File: src/rtl/fifo_reader_pkg.sv
// Shared types and constants for the FIFO stream reader: FSM state encoding and
// default sizing used by the reader top level, its buffer and its interface.
package fifo_reader_pkg;

    localparam int DATA_W_DEF    = 4;
    localparam int BUF_DEPTH_MIN = 2;

    typedef enum logic [1:0] {
        ST_IDLE = 2'd0,
        ST_RUN  = 2'd1,
        ST_STOP = 2'd2
    } state_t;

endpackage

File: src/rtl/fifo_stream_reader_if.sv
// FIFO read port plus valid/ready output stream for fifo_stream_reader.
// The master modport is the reader side; the slave modport is the FIFO/consumer side.
interface fifo_stream_reader_if
    import fifo_reader_pkg::*;
#(
    parameter int DATA_W = DATA_W_DEF
);

    logic              fifo_empty;
    logic [DATA_W-1:0] fifo_data;
    logic              fifo_read;
    logic              m_valid;
    logic [DATA_W-1:0] m_data;
    logic              m_ready;

    modport master (
        input  fifo_empty,
        input  fifo_data,
        input  m_ready,
        output fifo_read,
        output m_valid,
        output m_data
    );

    modport slave (
        output fifo_empty,
        output fifo_data,
        output m_ready,
        input  fifo_read,
        input  m_valid,
        input  m_data
    );

endinterface

File: src/rtl/fifo_reader_skid_buf.sv
// BUF_DEPTH-entry circular buffer holding words fetched from the FIFO until the
// stream consumer accepts them. The caller guarantees a push never lands on a full buffer.
module fifo_reader_skid_buf
    import fifo_reader_pkg::*;
#(
    parameter  int DATA_W    = DATA_W_DEF,
    parameter  int BUF_DEPTH = 3,
    localparam int CNT_BITS  = $clog2(BUF_DEPTH + 1),
    localparam int PTR_BITS  = $clog2(BUF_DEPTH)
) (
    input  logic                clk,
    input  logic                rst,
    input  logic                push,
    input  logic [DATA_W-1:0]   push_data,
    input  logic                pop,
    output logic [CNT_BITS-1:0] count,
    output logic [DATA_W-1:0]   head_data
);

    logic [DATA_W-1:0]   mem [BUF_DEPTH];
    logic [PTR_BITS-1:0] head_q;
    logic [PTR_BITS-1:0] tail_q;
    logic                do_pop;

    function automatic logic [PTR_BITS-1:0] ptr_inc(input logic [PTR_BITS-1:0] p);
        return (p == PTR_BITS'(BUF_DEPTH - 1)) ? '0 : p + PTR_BITS'(1);
    endfunction

    assign do_pop = pop && (count != '0);

    always_ff @(posedge clk) begin
        if (rst) begin
            head_q <= '0;
            tail_q <= '0;
            count  <= '0;
            // NOTE: storage is reset too so the stream word reads 0 out of reset;
            // with only a few entries this costs nothing worth saving.
            for (int i = 0; i < BUF_DEPTH; i++) begin
                mem[i] <= '0;
            end
        end else begin
            if (push) begin
                mem[tail_q] <= push_data;
                tail_q      <= ptr_inc(tail_q);
            end
            if (do_pop) begin
                head_q <= ptr_inc(head_q);
            end
            // Simultaneous push and pop leaves occupancy unchanged.
            case ({push, do_pop})
                2'b10:   count <= count + CNT_BITS'(1);
                2'b01:   count <= count - CNT_BITS'(1);
                default: count <= count;
            endcase
        end
    end

    assign head_data = mem[head_q];

endmodule

File: src/rtl/fifo_stream_reader.sv
// Read-side master for a registered-output FIFO, re-presenting words on a valid/ready stream.
// Optional macro FIFO_READER_WCOUNT_EN builds the accepted-beat counter; otherwise word_count is 0.
module fifo_stream_reader
    import fifo_reader_pkg::*;
#(
    parameter int DATA_W    = DATA_W_DEF,
    parameter int BUF_DEPTH = 3,
    parameter int CNT_W     = 16
) (
    input  logic                 clk,
    input  logic                 rst,
    input  logic                 enable,
    fifo_stream_reader_if.master bus,
    output logic                 busy,
    output logic [CNT_W-1:0]     word_count
);

    localparam int CNT_BITS = $clog2(BUF_DEPTH + 1);
    localparam int SUM_W    = CNT_BITS + 1;

    if (BUF_DEPTH < BUF_DEPTH_MIN) begin : g_depth_check
        $error("fifo_stream_reader: BUF_DEPTH must be at least %0d", BUF_DEPTH_MIN);
    end

    state_t              state_q;
    state_t              state_d;
    logic                fifo_read_q;
    logic                in_flight_q;
    logic                read_d;
    logic                pop;
    logic [CNT_BITS-1:0] count;
    logic [DATA_W-1:0]   head_data;
    logic [SUM_W-1:0]    credit_used;

    assign pop = bus.m_valid && bus.m_ready;

    fifo_reader_skid_buf #(
        .DATA_W    (DATA_W),
        .BUF_DEPTH (BUF_DEPTH)
    ) u_buf (
        .clk       (clk),
        .rst       (rst),
        .push      (in_flight_q),
        .push_data (bus.fifo_data),
        .pop       (pop),
        .count     (count),
        .head_data (head_data)
    );

    // Every word already held or still on its way reserves a slot; pops in the
    // current cycle are not credited, which keeps ready off the read path.
    assign credit_used = SUM_W'(count) + SUM_W'(in_flight_q) + SUM_W'(fifo_read_q);
    assign read_d      = enable && !bus.fifo_empty && (credit_used < SUM_W'(BUF_DEPTH));

    // NOTE: sequential state uses non-blocking assignments so every register
    // samples the values from before the clock edge.
    always_ff @(posedge clk) begin
        if (rst) begin
            fifo_read_q <= 1'b0;
            in_flight_q <= 1'b0;
        end else begin
            fifo_read_q <= read_d;
            in_flight_q <= fifo_read_q;
        end
    end

    always_ff @(posedge clk) begin
        if (rst) begin
            state_q <= ST_IDLE;
        end else begin
            state_q <= state_d;
        end
    end

    always_comb begin
        // NOTE: default first, so no path through the case leaves state_d unassigned (no latch).
        state_d = state_q;
        unique case (state_q)
            ST_IDLE: begin
                if (enable) state_d = ST_RUN;
            end
            ST_RUN: begin
                if (!enable) state_d = ST_STOP;
            end
            ST_STOP: begin
                if (enable) begin
                    state_d = ST_RUN;
                end else if ((count == '0) && !in_flight_q && !fifo_read_q) begin
                    state_d = ST_IDLE;
                end
            end
            default: state_d = ST_IDLE;
        endcase
    end

    always_comb begin
        busy          = (state_q != ST_IDLE);
        bus.fifo_read = fifo_read_q;
        bus.m_valid   = (count != '0);
        bus.m_data    = head_data;
    end

`ifdef FIFO_READER_WCOUNT_EN
    logic [CNT_W-1:0] word_count_q;

    always_ff @(posedge clk) begin
        if (rst) begin
            word_count_q <= '0;
        end else if (pop) begin
            word_count_q <= word_count_q + CNT_W'(1);
        end
    end

    assign word_count = word_count_q;
`else
    assign word_count = '0;
`endif

endmodule

File: src/flat_wrapper.sv
// flat-port wrapper written by rule: the top's interface ports become plain ports
module fifo_stream_reader_flat import fifo_reader_pkg::*;
#(
    parameter int DATA_W    = DATA_W_DEF,
    parameter int BUF_DEPTH = 3,
    parameter int CNT_W     = 16
)
  (clk, rst, enable, busy, word_count, bus_fifo_empty, bus_fifo_data, bus_m_ready, bus_fifo_read, bus_m_valid, bus_m_data);
  fifo_stream_reader_if #(.DATA_W(DATA_W)) bus_i ();
  input  logic clk;
  input  logic rst;
  input  logic enable;
  output logic busy;
  output logic [CNT_W-1:0] word_count;
  input wire logic [$bits(bus_i.fifo_empty)-1:0] bus_fifo_empty;
  input wire logic [$bits(bus_i.fifo_data)-1:0] bus_fifo_data;
  input wire logic [$bits(bus_i.m_ready)-1:0] bus_m_ready;
  output wire logic [$bits(bus_i.fifo_read)-1:0] bus_fifo_read;
  output wire logic [$bits(bus_i.m_valid)-1:0] bus_m_valid;
  output wire logic [$bits(bus_i.m_data)-1:0] bus_m_data;
  assign bus_i.fifo_empty = bus_fifo_empty;
  assign bus_i.fifo_data = bus_fifo_data;
  assign bus_i.m_ready = bus_m_ready;
  assign bus_fifo_read = bus_i.fifo_read;
  assign bus_m_valid = bus_i.m_valid;
  assign bus_m_data = bus_i.m_data;
  fifo_stream_reader #(.DATA_W(DATA_W), .BUF_DEPTH(BUF_DEPTH), .CNT_W(CNT_W)) u_core (.clk(clk), .rst(rst), .enable(enable), .bus(bus_i), .busy(busy), .word_count(word_count));
endmodule
File: config.mk
export PLATFORM = asap7
export DESIGN_NAME = fifo_stream_reader_flat
export DESIGN_NICKNAME = d
export VERILOG_FILES = /design/src/rtl/fifo_reader_pkg.sv /design/src/rtl/fifo_stream_reader_if.sv /design/src/rtl/fifo_reader_skid_buf.sv /design/src/rtl/fifo_stream_reader.sv /design/src/flat_wrapper.sv
export SDC_FILE = /design/constraint.sdc
export NUM_CORES = 1
export LEC_CHECK = 0
export BUFFER_PORTS_ARGS = -buffer_cell BUFx2_ASAP7_75t_R
export CAP_MARGIN = 10
export CORE_MARGIN = 2.5
export CORE_UTILIZATION = 35
export CORNER = WC
export CTS_BUF_LIST = BUFx2_ASAP7_75t_R
export CTS_CLUSTER_SIZE = 14
export DETAILED_ROUTE_END_ITERATION = 7
export GPL_ROUTABILITY_DRIVEN = 1
export PLACE_DENSITY = 0.53
export SLEW_MARGIN = 15
export SYNTH_ARGS = -nofsm -noshare
export SYNTH_HDL_FRONTEND = slang
export SYNTH_HIERARCHICAL = 1
export SYNTH_MINIMUM_KEEP_SIZE = 0
export SYNTH_SLANG_ARGS = --single-unit
File: constraint.sdc
# times in ps, capacitances in fF
create_clock -name clk -period 760 [get_ports clk]
set_clock_uncertainty 10 [all_clocks]
set_input_delay 152 -clock clk [delete_from_list [all_inputs] [get_ports clk]]
set_output_delay 152 -clock clk [all_outputs]
set_load 2 [all_outputs]
Word-level counts from Yosys, hierarchy flattened
Memory sizes are Yosys's and may differ from the RTL's. A register that Yosys moved wholly into a read port is not among the register bits.
Cells that the tools add are included.
- register bits: 10
- memories kept: 1
- output and inout bits: 23
- logic and storage cells: 57
- memory bits (writable): 12
- memory list (name ; words ; bits a word ; read ports ; clocked after Yosys merged registers in ; write ports ; line ; source):
    u_core.u_buf.mem ; 3 ; 4 ; 1 ; 1 ; 3 ; fifo_reader_skid_buf.sv:20 ; logic [DATA_W-1:0] mem [BUF_DEPTH];
- reduce and logical (&&, ||, !) cells: 16
- multiplexer cells: 18
- $lt $le $gt $ge: 1
- add/sub/neg operators: 6
- equality and inequality tests: 9
- operators by type and width (operator ; number):
    two-way mux 2 bit ; 9
    equality test 2 bit (second input constant) ; 4
    adder 2 x 1 -> 2 bit (second input constant) ; 3
    logical AND 1 bit ; 6
    two-way mux 1 bit ; 6
    case mux 2 bit (3 select lines) ; 1
    nonzero test 2 bit ; 3
    equality test 2 x 1 -> 1 bit (second input constant) ; 2
    logical NOT 2 bit ; 2
    two-way mux 4 bit ; 1
    != test 2 bit (second input constant) ; 2
    case mux 2 bit (2 select lines) ; 1
    OR reduction 4 bit ; 1
    adder 2 x 1 -> 3 bit ; 1
    adder 3 x 1 -> 3 bit ; 1
    logical NOT 1 bit ; 3
    < comparator 3 x 2 -> 1 bit (second input constant) ; 1
    != test 3 x 2 -> 1 bit (second input constant) ; 1
    AND reduction 3 bit ; 1
    subtractor 2 x 1 -> 2 bit (second input constant) ; 1

Depth between registers and ports, before layout
- word-level depth: 6
- depth in mapped cells: 8
- depth with buffers taken out: 7

Modules after synthesis
Netlist, hierarchy kept.
- modules (own cells, without submodules) (module ; sequential area each (um2) ; area each (um2) ; cells an instance ; times used):
    fifo_reader_skid_buf ; 6.998 ; 17.613 ; 135 ; 1
    fifo_stream_reader ; 1.166 ; 4.024 ; 40 ; 1

Worst setup path before layout
No wires, ideal clock.
- path kind: register to output
- start: reg with a tool-made name
- end: out bus_m_data[0]
- slack: 354.0 ps
- stages on the path, launching flop included: 5
- buffers on the path: 2
- arrival: 244.0 ps
- path through: DFFHQNx1 -> BUFx3 -> BUFx3 -> OA211x2 -> AO21x1
- RTL lines (element ; line ; source):
    end, declared ; flat_wrapper.sv:20 ; output wire logic [$bits(bus_i.m_data)-1:0] bus_m_data;

==> run summary <==
For this run, the top clock speed supported by timing is 1740 MHz. The sink count of the clock tree is 28. The count of TritonRoute iterations in the first routing pass is 2. The remaining number of nets flagged by the antenna check after routing came out at 0.

The effective utilization at floorplan came out at 0.368. Across every metal layer, demand over resource in global routing totals 0.0273. The count of buffers added by post-CTS timing repair for setup is 0. Headroom to the max-slew limit came out at 0.358. The max-cap check violation count is 0. The worst path required time came out at 598 ps. The number of placement rows is 28. The width of the chip came out at 12.9 um.

The clock slew seen by the registers of the worst setup and hold paths is 73 ps. The filler cell count is 298. Setup repair after global routing left no endpoint under its margin.

The routed length per placed instance is 1.61 um. The number of port buffers is 15. The worst setup path is of the reg2out kind. The number of warning messages in the yosys log came out at 34. The worst setup path is captured at an output port.

The number of diodes is 0. The clock passes through at most 2 buffers. Entering global routing, the biggest net connects 17 pins. The ratio of total power to cell area is 2720 mW/mm^2. The via count of the first global-routing pass is 1157. The arrival time reported for the critical path endpoint came out at 413 ps. The post-route clock period utilization came out at 0.756. The count of instances resized after the clock tree is built is 0. Along the worst path, the maximum fanout reaches 16. The starting DRC count in detailed routing came out at 36. The synthesized area per cell is 0.124 um^2.

The placeable core region came out at 58.8 um^2. The final RePlAce weighted congestion came out at 0.519. The setup total negative slack is 0 ps.

Prior to clock tree synthesis, the placed netlist has a worst setup slack of 285 ps. The number of endpoints with negative hold slack in the final report came out at 0. The top cell types in the final layout, fill and taps aside, are DFFHQNx1_ASAP7_75t_R (28), NAND2x1_ASAP7_75t_R (23), INVx1_ASAP7_75t_R (19), BUFx2_ASAP7_75t_R (18). The number of different library cells used by synthesis comes to 22. The floorplan die area came out at 165 um^2. The setup slack of the most critical reg-to-reg path is 366 ps. The kind of path behind the tightest hold check is reg2reg. The share of final-layout standard cells stronger than drive strength 1 came out at 0.312. Across the whole layout, storage elements account for 8.16 um^2. Compared with the post-synthesis result, the final layout area differs by -0.810%. The post-detailed-route DRC marker count is 0. The wire length of the first global-routing pass came out at 575 um. The number of max-slew violations in the final report came out at 0. The number of endpoints failing setup at the final stage came out at 0. The kind of start point of the critical path is a flop. The length of routed wiring on M2 came out at 160 um.

The area taken by multi-input logic gates came out at 8.63 um^2. Summed over all cells, the static leakage comes to 255 nW. The maximum level of the CTS H-tree is 1. The minimum clock period came out at 575 ps. The run finished with clean final reports. The top layer reached by signal wires is M5. Pin placement for this block handled 32 I/O pins. In this run, post-CTS hold repair placed 0 buffers. Summed over all nets, wire length on M4 after detailed routing comes to 46 um. The detailed-placement wirelength estimate came out at 292 um. The total via count in the routed design is 1253. The post-layout worst setup margin came out at 185 ps. The flop and latch count out of synthesis is 28. TritonCTS built the clock tree. The sequential element share of the synthesized area is 0.377. The root buffer cell chosen for the clock tree is BUFx2_ASAP7_75t_R.

The library cell used most frequently in the layout, excluding fill and tap cells, is DFFHQNx1_ASAP7_75t_R. The via density per instance came out at 5.47. The post-layout net count is 183. The pin slew with the least headroom to its limit is 205 ps.

The detailed-route wire length came out at 368 um. The synthesized instance count is 175. In this run the vertical extent of the chip is 12.9 um. The routed design uses 146 um of M3 wire. The overall overflow remaining after global route came out at 0. The clock insertion delay at the later pin of the skew report is 77 ps. The synthesized area came out at 21.6 um^2. The number of clock buffers inserted by TritonCTS is 3. VDD sags by at most 0.666 mV.
-- worst paths after layout --
| path | from | to | cells past startpoint |
|---|---|---|---|
| setup / recovery | flop | bus_m_data[1] | 4 |
| setup reg to reg | u_core/u_buf/count[1] | u_core/u_buf/count[0] | 7 |
| hold reg to reg | u_core/bus.fifo_read | u_core/in_flight_q | 1 |
| hold / removal | u_core/bus.fifo_read | u_core/in_flight_q | 1 |
-- metal layers --
layer	up-vias	GRT usage
M3	71	0.0454
M5	0	0.00981
M1	520	-
M7	-	0
M4	18	0.0193
M2	644	0.0601
M6	0	0
-- power by group --
part            total [W]  switching [W]  internal [W]
clock network   0.0000134     0.00000992    0.00000352
registers       0.0000365    0.000000853     0.0000356
logic          0.00000834     0.00000444    0.00000372
total           0.0000583      0.0000152     0.0000428
-- through the flow --
stage                     instances  utilization  hold slack [ps]   power, W  instance area [um^2]
after global placement          225        0.360             74.8  0.0000461                  21.2
after detailed placement        225        0.360             76.4  0.0000462                  21.2
after floorplan                 190            -             72.3  0.0000466                  22.3
after global routing            229        0.365             67.8  0.0000608                  21.5
final                           229        0.365             73.9  0.0000583                  21.5
after CTS                       229        0.365             74.6  0.0000588                  21.5
-- logic make-up after synthesis --
family / share of synthesized area
buffers and inverters: 0.222
DFF: 0.377
AOI/OAI and AO/OA: 0.185
xor gates and xnor gates: 0.00741
other: 0.00202
and+or+nand+nor: 0.206
-- sequential cells by signal (all words and copies together), names as in the netlist, named ones only --
signal / count
u_core/bus.fifo_read: 1
u_core/state_q: 2
u_core/u_buf/tail_q: 2
u_core/u_buf/head_q: 2
u_core/u_buf/mem: 16
u_core/in_flight_q: 1
u_core/u_buf/count: 2
-- cell type report --
class,instances,share of cell area
Timing Repair Buffer,15,0.0510
Tie cell,16,0.0326
Clock buffer,3,0.0102
Clock inverter,1,0.00272
Tap cell,56,0.0761
Inverter,21,0.0448
Sequential cell,28,0.380
Multi-Input combinational cell,89,0.402
-- cells in the mapped netlist (all sizes together) --
cell,instances,area (um^2)
NAND2,23,2.01
TIELO,1,0.0437
OR4,3,0.306
OA211,16,1.87
OR2,3,0.262
AND4,1,0.102
XNOR2,1,0.160
AND3,3,0.262
NOR2,9,0.787
BUF,36,3.83
OR3,5,0.437
OA21,11,1.12
AND5,1,0.117
OAI22,1,0.146
INV,21,0.962
AND2,2,0.175
AO21,10,0.875
DFFHQN,28,8.16
-- worst max-delay path: stages (launching register included) --
cell and delay, ps:
DFFHQNx1_ASAP7_75t_R 178, NAND2x1_ASAP7_75t_R 26, OA211x2_ASAP7_75t_R 61, AO21x1_ASAP7_75t_R 35, BUFx2_ASAP7_75t_R 34
No activity file was read; power rests on OpenSTA's default activity.
